===== config.mk =====
export PLATFORM = ihp-sg13g2
export DESIGN_NAME = frequency_meter
export DESIGN_NICKNAME = d
export VERILOG_FILES = /design/src/rtl/frequency_meter_pkg.sv /design/src/rtl/frequency_meter_sig_deglitch.sv /design/src/rtl/frequency_meter.sv
export SDC_FILE = /design/constraint.sdc
export NUM_CORES = 1
export LEC_CHECK = 0
export BUFFER_PORTS_ARGS = -buffer_cell sg13g2_buf_2
export CAP_MARGIN = 20
export CORE_ASPECT_RATIO = 1.5
export CORE_MARGIN = 24
export CORE_UTILIZATION = 54
export CTS_CLUSTER_SIZE = 5
export DETAILED_ROUTE_END_ITERATION = 7
export PLACE_DENSITY = 0.86
export SYNTH_ARGS = -nofsm -noshare
export SYNTH_HDL_FRONTEND = slang
export SYNTH_SLANG_ARGS = --single-unit

===== constraint.sdc =====
create_clock -name clk_100m -period 1.6 [get_ports clk_100m]
set_clock_uncertainty 0.15 [all_clocks]
set_input_delay 0.4 -clock clk_100m [delete_from_list [all_inputs] [get_ports clk_100m]]
set_output_delay 0.4 -clock clk_100m [all_outputs]
set_load 0.02 [all_outputs]

===== src/rtl/frequency_meter_pkg.sv =====
// freq_meter_pkg: shared state type and default sizing for the frequency meter
package freq_meter_pkg;
  typedef enum logic {IDLE, GATE} state_t;
  localparam int CLK_HZ = 100_000_000;
  localparam int GATE_CYCLES_DEF = CLK_HZ;
  localparam int GLITCH_CYCLES_DEF = 4;
  localparam int COUNT_W_DEF = 24;
endpackage


===== src/rtl/frequency_meter_sig_deglitch.sv =====
// sig_deglitch: synchronizes a sensor pulse, rejects short glitches and flags filtered rising edges
module sig_deglitch
  import freq_meter_pkg::*;
#(
  parameter int GLITCH_CYCLES = GLITCH_CYCLES_DEF
) (
  input  logic clk_100m,
  input  logic rst,
  input  logic sig_in,
  output logic rise
);
  logic s1, sync, filt, filt_q;
  always_ff @(posedge clk_100m) begin
    if (rst) begin
      s1 <= 1'b0;
      sync <= 1'b0;
      filt_q <= 1'b0;
    end else begin
      s1 <= sig_in;
      sync <= s1;
      filt_q <= filt;
    end
  end
  generate
    if (GLITCH_CYCLES == 0) begin : g_bypass
      assign filt = sync;
    end else begin : g_filter
      localparam int RW = $clog2(GLITCH_CYCLES + 1);
      logic [RW-1:0] run;
      logic filt_r;
      // run counts consecutive cycles where sync disagrees with the filtered level
      always_ff @(posedge clk_100m) begin
        if (rst) begin
          run <= '0;
          filt_r <= 1'b0;
        end else if (sync == filt_r) begin
          run <= '0;
        end else if (run == RW'(GLITCH_CYCLES - 1)) begin
          run <= '0;
          filt_r <= sync;
        end else begin
          run <= run + 1'b1;
        end
      end
      assign filt = filt_r;
    end
  endgenerate
  assign rise = filt & ~filt_q;
endmodule


===== src/rtl/frequency_meter.sv =====
// frequency_meter: counts filtered rising edges over back-to-back gate windows and publishes each count
module frequency_meter
  import freq_meter_pkg::*;
#(
  parameter int GATE_CYCLES = GATE_CYCLES_DEF,
  parameter int COUNT_W = COUNT_W_DEF,
  parameter int GLITCH_CYCLES = GLITCH_CYCLES_DEF
) (
  input  logic               clk_100m,
  input  logic               rst,
  input  logic               en,
  input  logic               sig_in,
  output logic [COUNT_W-1:0] freq_count,
  output logic               freq_valid,
  output logic               overflow,
  output logic               no_signal
);
  localparam int GW = $clog2(GATE_CYCLES);
  localparam logic [COUNT_W-1:0] CMAX = '1;
  state_t state, state_nxt;
  logic [GW-1:0] gate_cnt;
  logic [COUNT_W-1:0] edge_cnt, edge_sum;
  logic rise, counting, publish;
  sig_deglitch #(.GLITCH_CYCLES(GLITCH_CYCLES)) u_deglitch (
    .clk_100m(clk_100m),
    .rst(rst),
    .sig_in(sig_in),
    .rise(rise)
  );
  assign edge_sum = (rise && edge_cnt != CMAX) ? edge_cnt + 1'b1 : edge_cnt;
  always_comb begin
    state_nxt = en ? GATE : IDLE;
    counting = state == GATE && en;
    publish = counting && gate_cnt == GW'(GATE_CYCLES - 1);
  end
  // dropping en mid-window clears the counters without touching the published outputs
  always_ff @(posedge clk_100m) begin
    if (rst) begin
      state <= IDLE;
      gate_cnt <= '0;
      edge_cnt <= '0;
      freq_count <= '0;
      freq_valid <= 1'b0;
      overflow <= 1'b0;
      no_signal <= 1'b0;
    end else begin
      state <= state_nxt;
      freq_valid <= publish;
      gate_cnt <= (counting && !publish) ? gate_cnt + 1'b1 : '0;
      edge_cnt <= (counting && !publish) ? edge_sum : '0;
      if (publish) begin
        freq_count <= edge_sum;
        overflow <= edge_sum == CMAX;
        no_signal <= edge_sum == '0;
      end
    end
  end
endmodule


* After elaboration in Yosys (flattened, before gate mapping)
Index checks and enable logic that the tools add are counted.
Widths: inputs -> output; s select.
** Operators by class
- Add/subtract/negate cells :: 3
- Eq/ne operators :: 5
- Muxes and demuxes :: 2
- Bitwise operators :: 4
- Reduce and logical (&&, ||, !) cells :: 9
** Operators with widths (count)
- $add 27x1->27 const B :: 1
- $eq 27x27->1 const B :: 1
- $add 24x1->24 const B :: 1
- $eq 24x24->1 const B :: 1
- $logic_not 24->1 :: 1
- $mux 24 :: 1
- $ne 24x24->1 const B :: 1
- $logic_and 1x1->1 :: 4
- $add 3x1->3 const B :: 1
- $eq 3x2->1 const B :: 1
- $not 1->1 :: 3
- $reduce_or 3->1 :: 1
- $reduce_and 2->1 :: 1
- $reduce_or 2->1 :: 1
- $and 1x1->1 :: 1
- $eq 1x1->1 :: 1
- $logic_not 1->1 :: 1
- $mux 1 :: 1
** Storage, ports and cells
- Register bits :: 86
- Input bits :: 4
- Logic and storage cells :: 35

* Logic depth before layout (Yosys ltp)
- Depth after elaboration :: 6
- Mapped depth :: 9
- Mapped depth without buffers :: 6

* Modules after synthesis
Synthesis repeated with hierarchy kept, for this count alone.
** Second synthesis, totals
- Cells, all modules :: 448
- Area total of the unflattened synthesis :: 7689.4 um^2
** Modules (own cells, without submodules)
- frequency_meter :: times used 1, cells each 426, area an instance 7179.5 um^2, seq. area each 3870.1 um^2
- sig_deglitch :: times used 1, cells each 22, area an instance 509.8 um^2, seq. area each 342.9 um^2

* Least setup slack after synthesis
Ideal clock, no wire load.
- Path kind :: input to register
- Start :: in en
- End :: reg overflow
- Library setup time :: 0.128 ns
- Data arrival time :: 1.311 ns
- Required time :: 1.322 ns
- Path slack :: 0.011 ns
- Stages on the path :: 7
- Cells stage by stage :: nand2_1 -> nor4_1 -> nand4_1 -> buf_2 -> nor4_1 -> nand4_1 -> o21ai_1
** Between the ends
- Word-level cells in the longest chain between the ends :: 2
** RTL lines
- start, declared :: RTL line frequency_meter.sv:11 : input logic en,
- $logic_and 1x1->1 :: RTL line frequency_meter.sv:33 : counting = state == GATE && en;
- $logic_and 1x1->1 :: RTL line frequency_meter.sv:34 : publish = counting && gate_cnt == GW'(GATE_CYCLES - 1);
- end signal, assigned :: RTL line frequency_meter.sv:44 : overflow <= 1'b0;
- end signal, assigned :: RTL line frequency_meter.sv:53 : overflow <= edge_sum == CMAX;
- end, declared :: RTL line frequency_meter.sv:15 : output logic overflow,
Every way passes these cells.
A chain may end at the register's enable or synchronous reset.

* Worst setup path in the final report
- Start :: reg edge_cnt[4]
- End :: reg freq_count[19]
** Between the ends
- Word-level cells in the longest chain between the ends :: 3
- Elaborated cells on any way between the ends :: 4
- Classes of those cells :: add/sub (1); eq/ne (1); mux (1); reduce/logical (1)
** RTL lines
- start, declared :: RTL line frequency_meter.sv:22 : logic [COUNT_W-1:0] edge_cnt, edge_sum;
- start signal, assigned :: RTL line frequency_meter.sv:50 : edge_cnt <= (counting && !publish) ? edge_sum : '0;
- branches (longest 2 deep; another with $add 24x1->24)
- $mux 24 (*) :: RTL line frequency_meter.sv:30 : assign edge_sum = (rise && edge_cnt != CMAX) ? edge_cnt + 1'b1 : edge_cnt;
- end signal, assigned :: RTL line frequency_meter.sv:52 : freq_count <= edge_sum;
- end, declared :: RTL line frequency_meter.sv:13 : output logic [COUNT_W-1:0] freq_count,
Every way passes the cells marked *.

==> results by stage <==
Finish:
- In the final layout, the share of cells above drive strength 1 is 0.166.
- The number of nets in the layout is 681.
- The area overhead of the layout relative to synthesis is 30.5%.
- At the end of the flow the core is filled with cells to 0.731.
- The total of fill cells in the finished design is roughly 590.
- The sequential cells in the finished layout cover a total of ~4200 µm².
- The number of standard cells in the layout, taps in and fillers out is roughly 690.
- The multi-input logic area is about 3300 µm².
- 0 antenna diodes ended up in the layout.

Clock tree:
- The insertion delay of the later-clocked pin in the worst-skew pair is 300 ps.
- Counting the buffers created by CTS gives 17.
- Clock tree synthesis found a total of between 80 and 90 sinks.
- In this run, post-CTS hold repair placed 0 buffers.
- The cell sitting at the root of the clock tree is a buf_8.
- Clock-pin slew was measured on the worst setup and hold paths at around 30 ps.
- The maximum root-to-sink buffer count is 2.
- The CTS tree is done.
- CTS built an H-tree with a depth of 4.

Global route:
- The via count of the first global-routing pass came to ~3.6k.
- The overall fraction of global-route tracks in use is 0.0730.
- After global routing the overflow that remains totals 0.
- The number of antenna violations at the first check in global routing was 0.
- The maximum number of pins on one net before global-route repair is 17.
- The first-pass GRT wire length is 23,700 µm.

Critical path:
- STA classifies the critical path startpoint as a flop.
- The cell depth of the worst flop-to-flop path is 9.
- STA puts the critical path data arrival time at around 1700 ps.
- The worst register-to-register path begins at edge_cnt[4].
- The timing endpoint of the critical path is freq_count[19].
- Data on the critical path is required at its endpoint by between 1500 and 2000 ps.
- The critical path starts at edge_cnt[4].
- In this run the critical register-to-register path is captured at freq_count[19].
- The critical-path maximum fanout is 4.
- The start-to-end type of the worst setup path is reg -> reg.
- The slack of the worst reg-to-reg path is -90 ps.
- The worst setup path is captured at a flop.

STA:
- The worst hold slack is about 110 ps.
- The transition at the pin with the smallest max-transition slack is 222 ps.
- Setup repair after global routing could not meet its margin everywhere.
- The total setup violations reported at the end of the flow is 10.
- The max-fanout violation count is 1.
- Of the available clock period, the critical path in the final layout requires 1.06.
- The worst pin sits at a relative slew slack of 0.912.
- The final number of max-transition violations is 0.
- The clock period minus worst slack is 1690 ps.
- The number of endpoints with negative hold slack in the final report is 0.
- The maximum achievable frequency is ~0.6 GHz.
- After layout, the worst setup slack is -90.7 ps.

Drt:
- Dividing the detail-routed wire length by the instance count gives 23.2 µm.
- The sum of routed wire length over all layers is about 16,000 µm.
- The detail route stage leaves a number of antenna-violating nets equal to 0.
- The DRC violations left is 0.
- The detail-routed via count per cell is roughly 5.7.
- The first routing iteration left 427 violations.
- The first detailed-routing pass took 5 iterations.
- For this block, the via count after detailed routing is slightly below 4k.

Synth:
- The post-synthesis xor/xnor area fraction is 0.0784.
- The prevailing post-synth register cell is dfrbpq_1.
- In the post-synthesis netlist, the biggest area contributors are dfrbpq_1, nor2_1, nand2_1.
- The cell type contributing the most total cell area after synthesis is dfrbpq_1.
- After synthesis, the largest family of logic cells by area is simple AND/OR/NAND/NOR gates.
- The complex-gate fraction of the synthesized area came to 0.0529.
- Of the post-synthesis cell area, the dominant cell type holds 0.529.
- Synthesis handed over a netlist of 462 instances.
- Among all cell types in the netlist, the one instantiated most often is dfrbpq_1.
- The synthesized area per cell is roughly 17 µm².
- After synthesis the cells add up to about 8000 µm².
- The proportion of synthesized area in mux cells is 0.
- The post-synthesis cell type count is 33.
- Of the total synthesized cell area, the portion taken by AND, OR, NAND and NOR gates is 0.273.
- The sequential element share of the synthesized area is 0.529.
- For this run, the number of Yosys warnings is 1.
- The number of storage elements in the synthesis netlist is 86.
- The commonest cells after synthesis are dfrbpq_1, nor2_1, nand2_1.

Place:
- Prior to clock tree synthesis, the placed netlist has a worst setup slack of -102 ps.
- The global placement routability congestion is 0.497.
- The HPWL reported at the end of detailed placement is around 11,000 µm.
- The placed cell count is ~620.
- The number of I/O port buffers is 30.

Outcome:
- The checks that failed: max-fanout violations, negative setup slack.
- The flow ran to the end, but the final reports show violations.

Flow run:
- The tool flagged a number of max-cap violations equal to 0.

Power and ir drop:
- In this run the power density over the cells is around 500 nW/µm².
- For this design the static power due to leakage is about 0.31 µW.
- The worst voltage drop across the vdd grid is approximately 7 mV.

Floorplanning:
- The flow inserted 0 tap cells.
- The initial core utilization is 0.560.
- The area enclosed by the die boundary is about 29,000 µm².
- In this run the core area contains 38 standard-cell rows.
- The core area is around 14,000 µm².
- The overall die height is 197 µm.
- In this run the horizontal extent of the chip is 147 µm.
- For this design the top-level I/O count stands at 31.

Min path:
- The min-delay analysis places its worst path in the category reg -> reg.
==> routing by layer <==
| metal | share of wire | vias to the layer above | GRT usage | wire length [µm] |
|---|---|---|---|---|
| Metal1 | - | 1973 | - | - |
| Metal2 | 0.59 | 1713 | 0.216 | 9360 |
| Metal3 | 0.32 | 209 | 0.0875 | 5100 |
| Metal4 | 0.089 | 0 | 0.00408 | 1410 |
| Metal5 | 0 | - | 0 | 0 |
==> sequential cells by signal, summed over array words and instances, names as in the netlist, 3 cells and up <==
signal	flops
freq_count	24
u_deglitch.g_filter.run	3
edge_cnt	24
gate_cnt	27
==> area by class of cell <==
class / count / share of cell area
multi-input cells: 326 / 0.321
clock inverters: 10 / 0.00524
clock buffers: 17 / 0.0722
inverters: 14 / 0.00734
repair buffers: 146 / 0.128
flip-flops and latches: 86 / 0.407
tie cells: 86 / 0.0601
==> metrics by stage <==
stage / area [µm²] / TNS, ps / total power [µW]
floorplan: 8570 / 0 / 2980
global placement: 9180 / -543 / 3000
detailed placement: 9180 / -2100 / 3000
CTS: 10000 / -13.9 / 5200
global route: 10400 / -2090 / 5300
finish: 10400 / -356 / 5180
==> worst max-delay path, cell delays in order, from the launching register on <==
cell and delay [ps]:
dfrbpq_2 190, nand4_1 150, buf_2 130, or4_1 230, buf_2 110, buf_1 80, nor4_2 130, xnor2_1 150
o21ai_1 120, nor2b_1 120
==> cell usage in the layout (no fill, tap or decap), types with 7 or more instances in the layout <==
cell type and instances:
nand3_1 17, nor4_1 7, o21ai_1 20, tiehi 86, buf_8 9, buf_1 83, nand4_1 26, buf_4 7
nor3_1 10, dfrbpq_1 80, nor2b_1 20, and2_1 7, buf_2 48, a21oi_1 15, nand2_1 48, buf_16 16
nor4_2 7, xnor2_1 20, inv_1 24, xor2_1 23, nor2_1 55
==> timing repair <==
item,CTS,global route
gates resized for setup,2,36
pin swaps,5,31
endpoints found under the setup margin,12,39
setup buffers,6,29
==> report_power, final <==
part           switching [µW]  internal [µW]
clock network             681           1510
logic                    47.6           15.5
registers                1.37           2920
total                     730           4450
==> cell families (layout without fill, tap and decap cells) <==
family | after synthesis | in the layout
buffers and inverters | 49 | 187
DFF | 86 | 86
xor gates and xnor gates | 43 | 43
other | 1 | 86
AOI/OAI and AO/OA | 44 | 44
and+or+nand+nor | 239 | 239
==> worst min-delay path by stage <==
stage	cells past startpoint	to	startpoint	slack [ps]
final	1	u_deglitch.sync	u_deglitch.s1	110
after global routing	2	u_deglitch.s1	sig_in	80
after CTS	2	u_deglitch.s1	sig_in	100
after detailed placement	1	u_deglitch.sync	u_deglitch.s1	100
after global placement	1	u_deglitch.sync	u_deglitch.s1	100
after floorplan	1	u_deglitch.sync	u_deglitch.s1	100
Note: power is estimated with default switching activity, not from simulation.
